`config.mk`:
```
export PLATFORM = asap7
export DESIGN_NAME = mem_access_unit
export DESIGN_NICKNAME = d
export VERILOG_FILES = /design/src/rtl/mem_access_unit.sv
export SDC_FILE = /design/constraint.sdc
export NUM_CORES = 1
export LEC_CHECK = 0
export BUFFER_PORTS_ARGS = -buffer_cell BUFx2_ASAP7_75t_R
export CORE_AREA = 1.2 1.2 13.3 10.5
export CORNER = BC
export CTS_BUF_LIST = BUFx2_ASAP7_75t_R BUFx4_ASAP7_75t_R BUFx8_ASAP7_75t_R
export CTS_CLUSTER_SIZE = 40
export DETAILED_ROUTE_END_ITERATION = 16
export DIE_AREA = 0 0 14.5 11.7
export PLACE_DENSITY = 0.89
export SYNTH_ARGS = -nofsm -noshare
export SYNTH_HDL_FRONTEND = slang
export SYNTH_SLANG_ARGS = --single-unit
```
`constraint.sdc`:
```
# times in ps, capacitances in fF
create_clock -name clock -period 160 [get_ports clock]
set_input_delay 24 -clock clock [delete_from_list [all_inputs] [get_ports clock]]
set_output_delay 24 -clock clock [all_outputs]
set_load 2 [all_outputs]
```
`src/rtl/mem_access_unit.sv`:
```
// MEM-stage load/store initiator: word/byte loads and stores against a registered data memory.
// Optional byte loads and read-modify-write byte stores are enabled by defining MEM_ACCESS_BYTE_EN.
module mem_access_unit #(
    parameter int unsigned MEM_WORDS = 128
) (
    input  logic        clock,
    input  logic        reset,
    input  logic        start,
    input  logic        is_store,
    input  logic        byte_op,
    input  logic        sign_ext,
    input  logic [9:0]  addr,
    input  logic [31:0] wdata,
    output logic        busy,
    output logic        done,
    output logic [31:0] rdata,
    output logic        fault,
    output logic        memRead,
    output logic        memWrite,
    output logic [7:0]  memaddress,
    output logic [31:0] invalue,
    output logic [2:0]  stage,
    input  logic [31:0] outvalue
);

    typedef enum logic [2:0] {S_IDLE, S_RD, S_CAP, S_WR, S_DONE} state_t;

    state_t      r_state, w_next;
    logic        r_store, r_fault;
    logic [7:0]  r_waddr;
    logic [31:0] r_wdata, r_rdata;
    logic        w_byte, w_fault, w_accept;
    logic [31:0] w_load_val, w_wr_data;

`ifdef MEM_ACCESS_BYTE_EN
    logic        r_byte, r_sext;
    logic [1:0]  r_lane;
    logic [31:0] r_merge, w_merged;
    logic [7:0]  w_lane_byte;

    assign w_byte = byte_op;

    // Little-endian lanes: lane 0 is bits [7:0].
    always_comb begin
        w_lane_byte = outvalue[7:0];
        w_merged    = outvalue;
        case (r_lane)
            2'd0: begin w_lane_byte = outvalue[7:0];   w_merged[7:0]   = r_wdata[7:0]; end
            2'd1: begin w_lane_byte = outvalue[15:8];  w_merged[15:8]  = r_wdata[7:0]; end
            2'd2: begin w_lane_byte = outvalue[23:16]; w_merged[23:16] = r_wdata[7:0]; end
            default: begin w_lane_byte = outvalue[31:24]; w_merged[31:24] = r_wdata[7:0]; end
        endcase
    end

    assign w_load_val = !r_byte ? outvalue :
                        r_sext  ? {{24{w_lane_byte[7]}}, w_lane_byte} : {24'd0, w_lane_byte};
    assign w_wr_data  = r_byte ? r_merge : r_wdata;
`else
    logic w_unused;
    assign w_unused   = ^{byte_op, sign_ext};
    assign w_byte     = 1'b0;
    assign w_load_val = outvalue;
    assign w_wr_data  = r_wdata;
`endif

    assign w_accept = (r_state == S_IDLE) && start;
    assign w_fault  = (!w_byte && (addr[1:0] != 2'd0)) || ({24'd0, addr[9:2]} >= MEM_WORDS);

    always_comb begin
        w_next = r_state;
        case (r_state)
            S_IDLE: begin
                if (start) begin
                    if (w_fault)                 w_next = S_DONE;
                    else if (is_store && !w_byte) w_next = S_WR;
                    else                          w_next = S_RD;
                end
            end
            S_RD:  w_next = S_CAP;
`ifdef MEM_ACCESS_BYTE_EN
            S_CAP: w_next = r_store ? S_WR : S_DONE;
`else
            S_CAP: w_next = S_DONE;
`endif
            S_WR:   w_next = S_DONE;
            S_DONE: w_next = S_IDLE;
            default: w_next = S_IDLE;
        endcase
    end

    always_ff @(posedge clock) begin
        if (reset) begin
            r_state <= S_IDLE;
            r_store <= 1'b0;
            r_fault <= 1'b0;
            r_waddr <= 8'd0;
            r_wdata <= 32'd0;
            r_rdata <= 32'd0;
`ifdef MEM_ACCESS_BYTE_EN
            r_byte  <= 1'b0;
            r_sext  <= 1'b0;
            r_lane  <= 2'd0;
            r_merge <= 32'd0;
`endif
        end else begin
            r_state <= w_next;
            if (w_accept) begin
                r_store <= is_store;
                r_fault <= w_fault;
                r_waddr <= addr[9:2];
                r_wdata <= wdata;
`ifdef MEM_ACCESS_BYTE_EN
                r_byte  <= byte_op;
                r_sext  <= sign_ext;
                r_lane  <= addr[1:0];
`endif
            end
            if (r_state == S_CAP && !r_store) r_rdata <= w_load_val;
`ifdef MEM_ACCESS_BYTE_EN
            if (r_state == S_CAP && r_store)  r_merge <= w_merged;
`endif
        end
    end

    // Strobes are gated by reset so a reset edge never performs an access.
    assign busy       = (r_state != S_IDLE);
    assign done       = (r_state == S_DONE);
    assign fault      = (r_state == S_DONE) && r_fault;
    assign rdata      = r_rdata;
    assign memRead    = (r_state == S_RD) && !reset;
    assign memWrite   = (r_state == S_WR) && !reset;
    assign memaddress = r_waddr;
    assign invalue    = (r_state == S_WR) ? w_wr_data : 32'd0;
    assign stage      = (r_state == S_RD || r_state == S_WR) ? 3'd3 : 3'd0;

endmodule

```
# == Word level (Yosys, flattened, before mapping) ==
# Index checks and enable logic that the tools add are counted.
# totals
word_cells,31
inputBits,80
out_inout_bits,80
reg_bits,77
# classes
n_reduce_logical,13
eq_ne,5
order_cmp,1
mux,6
# op_table
op,count
32-bit 2-to-1 mux,1
3-bit one-hot mux with 3 select lines,1
8-bit greater-or-equal comparator (second input constant),1
3-bit by 2-bit == test with 1-bit output (second input constant),2
3-bit 2-to-1 mux,2
1-bit logical AND,5
2-bit 2-to-1 mux,2
3-bit by 1-bit == test with 1-bit output (second input constant),1
3-bit == test (second input constant),1
3-bit zero test,1
3-bit nonzero test,1
1-bit zero test,2
1-bit logical OR,2
2-bit != test (second input constant),1
2-bit nonzero test,1
2-bit OR reduction,1

# == Depth between registers and ports, before layout ==
# Gate-level depths: netlist (run 1).
# logic_depth
word_depth,5
ltp_mapped,5
ltp_nobuf,3

# == Worst setup path after synthesis (run 1) ==
# No wires, ideal clock.
# synth_path
path_kind,reg2out
start,register r_state[2]
end,output invalue[0]
slack_ps,-3.8
t_required_ps,136.0
n_path_buf,2
stages_incl_launch_ff,6
arrival_time_ps,139.8
cell_sequence,DFFHQNx1 > INVx1 > OR3x1 > BUFx3 > BUFx4f > NOR2x1
# synth_between
elab_chain_len,2
# synth_lines
element,line,rtl
start: declaration,28,"state_t r_state, w_next;"
start signal: assignment,106,r_state <= w_next;
3-bit by 2-bit == test with 1-bit output,133,assign invalue = (r_state == S_WR) ? w_wr_data : 32'd0;
32-bit 2-to-1 mux,133,
end: declaration,21,"output logic [31:0] invalue,"
# Every way passes these cells.

# == Worst setup path after layout (run 1) ==
# layout_path
start,register r_state[2]
end,output invalue[6]
# The elaborated chain is that of the path after synthesis.

==> impl_metrics.json, run 1 <==
{
  "status": "finished, violations left",
  "violations": "setup timing",
  "drt_drc_violations_left": 0,
  "synth_area_leaders": "DFFHQNx1, OA211x2, INVx1",
  "area_fraction_of_the_dominant_cell_type_after_synthesis_pct": 45.5,
  "grt.m4_usage_pct": 4.36,
  "maxSlewViolCount": 0,
  "grt_use_m3_pct": 18.6,
  "clk_latency_ps": 47,
  "dr_total_vias": 4529,
  "seqPwrFrac_pct": 49.7,
  "hpwl_microns": 898,
  "max_cap_viol_count": 0,
  "gp_congestion": 0.552,
  "die_w_microns": 14.5,
  "yosys-top-cells-count": "INVx1, DFFHQNx1, OA211x2",
  "drt_iter0_markers": 104,
  "grt_max_degree": 50,
  "cts-root-buf": "BUFx4",
  "p_clk_share_pct": 28.8,
  "num-fill-cells": 476,
  "grt_pass1_wl_microns": 2090,
  "cts_tree": "built",
  "final_min_period_over_clock_period_pct": 130,
  "r2r_setup_slack_ps": -37,
  "synth_sequential_area_ratio_pct": 45.5,
  "floorplan.die_area_sq_um": 170,
  "hold-path-cell-count": 3,
  "critical_path_peak_fanout": 11,
  "critical_path_required_ps": 136,
  "synth.lib_cells_used.distinct": 21,
  "pre_cts_ws_ps": -7.42,
  "timing_hold_violations_final": 0,
  "p_sw_w": 0.000433,
  "design.portCount": 160,
  "worstHoldEndpoint": "r_wdata[19]",
  "timing.fmax_mhz": 4810,
  "drt-total-wl_microns": 1440,
  "worstHoldStart": "wdata[19]",
  "setup_slack_ps": -47.9,
  "dp_cells": 601,
  "final_core_util_pct": 68.9,
  "yosys_warning_total": 1,
  "min-delay-path-class": "in2reg",
  "swShare_pct": 26.9,
  "timing.rr.start": "r_state[1]",
  "finalHoldWorstSlack_ps": 6.08,
  "cts_htree_levels": 3,
  "netlist.top_cell.by_area": "DFFHQNx1",
  "grt_busiest_layer": "M2",
  "synth_ff_type": "DFFHQNx1",
  "worst_setup_hold_path_clk_slew_ps": 19,
  "vias_per_cell": 6.51,
  "final_setup_violating_endpoints": 114,
  "total_leakage_power_nw": 53.8,
  "post_synth.cell_area_avg_sq_um": 0.127,
  "pwr_density_cell_mw_per_mm2": 21700,
  "cells_after_synthesis": 390,
  "synth-async-reset-ratio_pct": 0,
  "grt_usage_pct": 9.67,
  "worst_path_arrival_time_ps": 184,
  "fin_skew_ps": 2.52,
  "postSynthRegisterBits": 77,
  "initial_utilization_pct": 46.0,
  "setup_repair_after_global_routing_missed_its_margin": "yes",
  "pwr-share-comb_pct": 21.5,
  "tritoncts.num_buffers": 9,
  "post_route_cells_drive_above_1_share_pct": 65.4,
  "core_area_sq_um": 107,
  "critical_path_class": "reg2out",
  "cts.sink_count": 77,
  "max-clock-path-buffers": 2,
  "post_synth_instance_area_sq_um": 49.4,
  "number_of_iterations_in_the_first_detailed_routing_pass": 3,
  "drt.antenna.violating_nets": 0,
  "critPathCaptureType": "primary output",
  "worstMarginPinSlew_ps": 48.7,
  "diodes": 0,
  "wl_per_cell_microns": 2.07,
  "worst_slew_margin_rel_pct": 84.8,
  "start_kind": "flip-flop",
  "global_route.usage.m2_pct": 19.8,
  "via_count_of_the_first_global_routing_pass": 4304,
  "finalWorstPathRequiredPeriod_ps": 208,
  "die_height_microns": 11.7,
  "buffer_ports.inserted": 156,
  "reg2reg_to": "r_wdata[15]",
  "floorplan.rows": 33,
  "peakVddDrop_v": 0.00638,
  "dominant_cell_by_count_in_the_synthesized_netlist": "INVx1",
  "synth_fp_nets": 470,
  "reg2regPathDepth": 8,
  "cell_internal_pwr_w": 0.00118,
  "flow.area_growth_from_synthesis_pct": 49.8,
  "final_net_count": 705,
  "grt_overflow": 0,
  "finish.cell_count_without_fillers": 696,
  "total_power_w": 0.00161
}
power by group through the flow:
stage | combinational (W) | clock (W) | sequential [W]
6_report | 0.000346 | 0.000463 | 0.000799
3_5_place_dp | 0.000260 | 0 | 0.000824
3_3_place_gp | 0.000256 | 0 | 0.000823
4_1_cts | 0.000313 | 0.000467 | 0.000798
2_1_floorplan | 0.000188 | 0 | 0.000822
5_1_grt | 0.000358 | 0.000486 | 0.000801
flip-flops by register name, summed over array words and instances, names as in the netlist:
| signal | cells |
|---|---|
| r_fault | 1 |
| r_store | 1 |
| memaddress | 8 |
| r_wdata | 32 |
| r_state | 3 |
| rdata | 32 |
cells in the final DEF (no fill, tap or decap), types with 3 or more instances in the layout:
| master | instances |
|---|---|
| DFFHQNx2 | 3 |
| OR2x2 | 38 |
| INVx4 | 5 |
| NOR2x2 | 7 |
| OA211x2 | 75 |
| OR2x6 | 4 |
| OR4x1 | 32 |
| BUFx3 | 46 |
| BUFx6f | 42 |
| INVx1 | 76 |
| BUFx4 | 9 |
| AND3x1 | 4 |
| NOR2x1 | 26 |
| BUFx2 | 167 |
| BUFx12f | 3 |
| DFFHQNx1 | 74 |
metrics by stage:
stage                     TNS, ps  cell area (sq um)
after floorplan                 0               49.4
after global placement      -26.7               62.1
after detailed placement    -53.9               62.1
after CTS                   -2591               70.5
after global routing        -3910               73.9
final                       -3395               73.9
what timing repair did:
action | in CTS | in global routing
cloned | 7 | 9
setup endpoints to repair | 51 | 113
gates resized for setup | 80 | 49
pin swaps | 53 | 5
hold buffers | 43 | 0
hold endpoints to repair | 42 | 0
setup buffers | 11 | 12
area by class of cell:
type                    count  area (sq um)  area share [%]
clock buffers              11          1.17            1.58
tie cells                   1        0.0437          0.0591
repair buffers            259          23.3            31.5
multi-input cells         198          21.1            28.5
well taps                  66          1.92            2.60
inverters                  79          3.53            4.77
flip-flops and latches     77          22.5            30.4
clock inverters             5         0.423           0.572
worst max path at each step:
stage,to,from,slack [ps]
final,invalue[6],r_state[2],-48
after global placement,r_store,r_state[0],-5
after CTS,invalue[0],r_state[2],-46
after detailed placement,r_store,r_state[0],-7
after global routing,invalue[6],r_state[2],-53
after floorplan,invalue[0],r_state[2],0.9
worst max-delay path, cell delays in order (launching register included):
cell and delay, ps:
DFFHQNx2 47, INVx2 7, OR3x2 32, BUFx6f 21, NOR2x1 11, BUFx3 15
layer usage:
metal	vias to the layer above	share of wire (%)	wire, microns
M6	0	0	0
M1	1756	-	-
M7	-	0	0
M5	0	7.2	104
M4	102	11	158
M3	345	47	672
M2	2326	35	506
cells by family after synthesis:
family | after synthesis | share of synthesized area (%)
AOI/OAI and AO/OA | 77 | 18.2
buffers and inverters | 114 | 13.2
other | 1 | 0.0886
DFF | 77 | 45.5
and+or+nand+nor | 121 | 23.0
(Power assumes the default switching activity.)
==> run 2: changes to the inputs <==
--- a/config.mk
+++ b/config.mk
@@ -6,13 +6,14 @@
 export NUM_CORES = 1
 export LEC_CHECK = 0
 export BUFFER_PORTS_ARGS = -buffer_cell BUFx2_ASAP7_75t_R
-export CORE_AREA = 1.2 1.2 13.3 10.5
+export CORE_AREA = 1.2 1.2 12.8 10.2
 export CORNER = BC
 export CTS_BUF_LIST = BUFx2_ASAP7_75t_R BUFx4_ASAP7_75t_R BUFx8_ASAP7_75t_R
 export CTS_CLUSTER_SIZE = 40
 export DETAILED_ROUTE_END_ITERATION = 16
-export DIE_AREA = 0 0 14.5 11.7
-export PLACE_DENSITY = 0.89
+export DIE_AREA = 0 0 14 11.4
+export PLACE_DENSITY = 0.91
+export SKIP_LAST_GASP = 1
 export SYNTH_ARGS = -nofsm -noshare
 export SYNTH_HDL_FRONTEND = slang
 export SYNTH_SLANG_ARGS = --single-unit
==> constraint.sdc (replaced) <==
# times in ps, capacitances in fF
create_clock -name clock -period 235 [get_ports clock]
set_input_delay 35.25 -clock clock [delete_from_list [all_inputs] [get_ports clock]]
set_output_delay 35.25 -clock clock [all_outputs]
set_load 2 [all_outputs]
==> impl_metrics.json, run 2 (synthesis results as in run 1) <==
{
  "slowest_stage": "DFFHQNx2",
  "worst_slew_margin_rel_pct": 72.6,
  "critical_path_required_ps": 200,
  "finalWorstPathRequiredPeriod_ps": 227,
  "final_core_util_pct": 62.4,
  "die_w_microns": 14,
  "drt_drc_violations_left": 0,
  "total_power_w": 0.00101,
  "max-clock-path-buffers": 2,
  "p_sw_w": 0.000259,
  "final_net_count": 614,
  "gp_congestion": 0.556,
  "hpwl_microns": 856,
  "vias_per_cell": 6.54,
  "critical_path_max_stage_delay_ps": 54,
  "diodes": 0,
  "core_area_sq_um": 99.8,
  "timing.fmax_mhz": 4410,
  "critical_path_class": "reg2out",
  "total_leakage_power_nw": 40.1,
  "final_setup_violating_endpoints": 0,
  "floorplan.die_area_sq_um": 160,
  "min-delay-path-class": "in2reg",
  "worst_setup_hold_path_clk_slew_ps": 18,
  "drt_iter0_markers": 74,
  "wl_per_cell_microns": 1.93,
  "via_count_of_the_first_global_routing_pass": 3763,
  "design.portCount": 160,
  "most_frequent_cells_in_the_layout": "BUFx2, INVx1, OA211x2, DFFHQNx1, OR2x2",
  "p_clk_share_pct": 29.5,
  "status": "completed",
  "start_kind": "flip-flop",
  "setup_repair_after_global_routing_missed_its_margin": "no",
  "maxSlewViolCount": 0,
  "max_cap_viol_count": 0,
  "drt.antenna.violating_nets": 0,
  "post_route_cells_drive_above_1_share_pct": 57.3,
  "floorplan.rows": 32,
  "seqPwrFrac_pct": 53.7,
  "swShare_pct": 25.6,
  "pwr-share-comb_pct": 16.8,
  "grt_pass1_wl_microns": 1800,
  "dr_total_vias": 3945,
  "finalHoldWorstSlack_ps": 6.61,
  "flow.area_growth_from_synthesis_pct": 26.1,
  "finish.cell_count_without_fillers": 603,
  "reg2regPathDepth": 5,
  "hold-path-cell-count": 2,
  "grt_usage_pct": 8.61,
  "cts_tree": "built",
  "clk_latency_ps": 46,
  "number_of_iterations_in_the_first_detailed_routing_pass": 6,
  "critical_path_peak_fanout": 33,
  "tritoncts.num_buffers": 9,
  "cell_internal_pwr_w": 0.000753,
  "timing_hold_violations_final": 0,
  "initial_utilization_pct": 49.5,
  "num-fill-cells": 513,
  "setup-tns-final_ps": 0,
  "drt-total-wl_microns": 1160,
  "grt_overflow": 0,
  "critPathCaptureType": "primary output",
  "final_min_period_over_clock_period_pct": 96.5,
  "fin_skew_ps": 2.37,
  "cts_htree_levels": 3,
  "worst_path_arrival_time_ps": 191,
  "critical_path.cell_chain": "OR3x1 -> BUFx8 -> NOR2x1 -> BUFx2",
  "peakVddDrop_v": 0.00449,
  "die_height_microns": 11.4,
  "pwr_density_cell_mw_per_mm2": 16300,
  "cts-root-buf": "BUFx4",
  "cts.sink_count": 77,
  "worstMarginPinSlew_ps": 87.7,
  "buffer_ports.inserted": 156,
  "dp_cells": 585,
  "mostFrequentLayoutCell": "BUFx2",
  "grt_max_degree": 48
}
-- run 2: critical path, delay by kind of cell, from the launching register on --
kind	cells	cell delay (ps)
DFF	1	54
and+or+nand+nor	2	37
buffers and inverters	2	47
-- run 2: routing by layer --
metal  GRT usage, %  vias up  part of all wire (%)  wire (microns)
M2             18.4     1966                    36             424
M1                -     1574                     -               -
M7                0        -                     0               0
M4             4.50       90                    13             148
M3             15.3      315                    43             502
M5             4.44        0                   7.4              86
M6                0        0                     0               0
-- run 2: through the flow --
step                      setup slack, ps  cell area, sq um
after floorplan                      59.9              49.4
after global placement               43.8              60.5
after detailed placement             42.7              60.5
after CTS                            5.33              62.2
after global routing                0.796              62.3
final                                8.33              62.3
-- run 2: power groups by stage --
stage | registers [W] | logic (W) | clock network [W]
3_3_place_gp | 0.000561 | 0.000166 | 0
5_1_grt | 0.000544 | 0.000178 | 0.000316
6_report | 0.000543 | 0.000170 | 0.000299
2_1_floorplan | 0.000559 | 0.000128 | 0
3_5_place_dp | 0.000561 | 0.000168 | 0
4_1_cts | 0.000543 | 0.000171 | 0.000304
-- run 2: final cells by class --
cell class | count | area, sq um | share of cell area (%)
inverter | 79 | 3.46 | 5.55
multi-input combinational | 198 | 20.4 | 32.8
tie | 1 | 0.0437 | 0.0702
timing repair buffer | 168 | 12.5 | 20.1
sequential | 77 | 22.5 | 36.1
clock buffer | 12 | 1.24 | 1.99
clock inverter | 4 | 0.277 | 0.445
tap | 64 | 1.87 | 3.00
-- run 2: final timing paths --
| path | from | end | slack [ps] |
|---|---|---|---|
| setup / recovery | r_state[0] | invalue[0] | 8 |
| hold / removal | addr[5] | memaddress[3] | 7 |
| setup reg to reg | r_state[2] | r_wdata[2] | 51 |
| hold reg to reg | r_state[2] | r_state[2] | 51 |
-- run 2: timing repair --
| item | in CTS | in global routing |
|---|---|---|
| hold buffers | 1 | 0 |
| setup endpoints to repair | 33 | 26 |
| gates resized for setup | 2 | 2 |
| hold endpoints to repair | 1 | 0 |
| setup buffers | 1 | 0 |
==> run 3: changes to the inputs <==
--- a/config.mk
+++ b/config.mk
@@ -5,7 +5,7 @@
 export SDC_FILE = /design/constraint.sdc
 export NUM_CORES = 1
 export LEC_CHECK = 0
-export BUFFER_PORTS_ARGS = -buffer_cell BUFx2_ASAP7_75t_R
+export BUFFER_PORTS_ARGS = -buffer_cell BUFx4_ASAP7_75t_R
 export CORE_AREA = 1.2 1.2 12.8 10.2
 export CORNER = BC
 export CTS_BUF_LIST = BUFx2_ASAP7_75t_R BUFx4_ASAP7_75t_R BUFx8_ASAP7_75t_R
==> impl_metrics.json, run 3 (synthesis results as in run 1) <==
{
  "timing.rr.start": "r_state[1]",
  "worst_setup_hold_path_clk_slew_ps": 18,
  "timing_hold_violations_final": 0,
  "die_height_microns": 11.4,
  "core_area_sq_um": 99.8,
  "clk_latency_ps": 46,
  "hpwl_microns": 884,
  "min-delay-path-class": "in2reg",
  "maxSlewViolCount": 0,
  "wl_per_cell_microns": 1.97,
  "total_power_w": 0.00106,
  "most_frequent_cells_in_the_layout": "BUFx4, INVx1, OA211x2, DFFHQNx1, OR2x2",
  "finalWorstPathRequiredPeriod_ps": 246,
  "number_of_iterations_in_the_first_detailed_routing_pass": 4,
  "floorplan.rows": 32,
  "drt-total-wl_microns": 1190,
  "placed_cell_area_sq_um": 65.1,
  "dp_cells": 585,
  "finish.cell_count_without_fillers": 603,
  "status": "finished, violations left",
  "pwr_density_cell_mw_per_mm2": 15700,
  "cts_tree": "built",
  "tritoncts.num_buffers": 9,
  "p_sw_w": 0.000262,
  "post_route_cells_drive_above_1_share_pct": 58.1,
  "fin_skew_ps": 2.41,
  "final_setup_violating_endpoints": 18,
  "post-route-cell-area_sq_um": 67.3,
  "max-clock-path-buffers": 2,
  "critPathCaptureType": "primary output",
  "cts-root-buf": "BUFx4",
  "pwr-share-comb_pct": 18.3,
  "worst_path_arrival_time_ps": 210,
  "vias_per_cell": 6.61,
  "grt_usage_pct": 9.07,
  "grt_overflow": 0,
  "flow.area_growth_from_synthesis_pct": 36.3,
  "drt.antenna.violating_nets": 0,
  "critical_path.startpoint": "r_state[0]",
  "finalHoldWorstSlack_ps": 12.3,
  "initial_utilization_pct": 49.5,
  "violations": "setup timing",
  "worstHoldStart": "addr[5]",
  "buffer_ports.inserted": 156,
  "drt_iter0_markers": 53,
  "worst_slew_margin_rel_pct": 74.0,
  "gp_congestion": 0.544,
  "p_clk_share_pct": 30.2,
  "seqPwrFrac_pct": 51.4,
  "r2r_setup_slack_ps": 26,
  "cts.sink_count": 77,
  "critical_path_required_ps": 200,
  "start_kind": "flip-flop",
  "hold-path-cell-count": 2,
  "setup_slack_ps": -10.5,
  "critical_path_peak_fanout": 33,
  "dr_total_vias": 3983,
  "mostFrequentLayoutCell": "BUFx4",
  "total_leakage_power_nw": 46.0,
  "grt_pass1_wl_microns": 1890,
  "max_cap_viol_count": 0,
  "worstHoldEndpoint": "memaddress[3]",
  "die_w_microns": 14,
  "setup_repair_after_global_routing_missed_its_margin": "yes",
  "final_core_util_pct": 67.4,
  "swShare_pct": 24.8,
  "cts_htree_levels": 3,
  "num-fill-cells": 518,
  "via_count_of_the_first_global_routing_pass": 3936,
  "final_min_period_over_clock_period_pct": 104,
  "final_net_count": 614,
  "drt_drc_violations_left": 0,
  "diodes": 0,
  "floorplan.die_area_sq_um": 160,
  "cell_internal_pwr_w": 0.000795,
  "worstMarginPinSlew_ps": 83.4,
  "peakVddDrop_v": 0.00441,
  "timing.fmax_mhz": 4070,
  "reg2reg_to": "rdata[28]",
  "critical_path_class": "reg2out",
  "reg2regPathDepth": 4,
  "grt_max_degree": 48,
  "design.portCount": 160
}
-- run 3: cell types whose count changed in the layout (fill, tap and decap cells not counted) --
cell / delta
BUFx10: +1
NOR2x1: -4
INVx3: -1
INVx4: +1
INVx2: -1
BUFx3: -1
BUFx2: -156
BUFx6f: +1
NOR2x2: +4
BUFx4: +156
-- run 3: layout make-up --
type	instances	area (sq um)	share of cell area [%]
clock buffers	13	1.41	2.10
clock inverters	3	0.233	0.347
well taps	64	1.87	2.77
inverters	79	3.46	5.14
tie cells	1	0.0437	0.0650
multi-input cells	198	20.7	30.7
repair buffers	168	17.1	25.5
flip-flops and latches	77	22.5	33.4
-- run 3: worst max path at each step --
stage / end / slack [ps] / depth (start not counted)
2_1_floorplan: invalue[0] / 60 / 5
3_3_place_gp: rdata[4] / 38 / 4
3_5_place_dp: rdata[28] / 35 / 4
4_1_cts: invalue[28] / 1 / 4
5_1_grt: invalue[24] / -18 / 5
6_report: invalue[24] / -11 / 4
-- run 3: per-stage QoR --
stage | TNS [ps] | worst slack, ps
floorplan | 0 | 59.9
global placement | 0 | 38.2
detailed placement | 0 | 34.8
CTS | 0 | 1.14
global route | -314 | -18.3
finish | -105 | -10.5
-- run 3: per-layer routing --
| metal | routed length, microns | vias up | global-route usage, % |
|---|---|---|---|
| M2 | 427 | 1989 | 19.2 |
| M6 | 0 | 2 | 0 |
| M1 | - | 1574 | - |
| M4 | 157 | 94 | 4.93 |
| M5 | 102 | 2 | 5.36 |
| M3 | 503 | 322 | 15.6 |
| M7 | 0 | - | 0 |
-- run 3: timing repair --
item | 4_1_cts | 5_1_grt
endpoints found under the hold margin | 0 | 1
setup buffers | 1 | 0
gates resized for setup | 2 | 7
hold buffers | 0 | 1
endpoints found under the setup margin | 33 | 29
-- run 3: worst max-delay path, stage by stage (launching register included) --
cell      delay (ps)
DFFHQNx2          54
OR3x1             26
BUFx10            22
NOR2x1            15
BUFx4             22
-- run 3: power groups by stage --
stage,registers (W),clock network [W],logic [W]
2_1_floorplan,0.000559,0,0.000128
3_3_place_gp,0.000560,0,0.000189
3_5_place_dp,0.000561,0,0.000191
4_1_cts,0.000543,0.000323,0.000194
5_1_grt,0.000545,0.000335,0.000202
6_report,0.000544,0.000320,0.000194
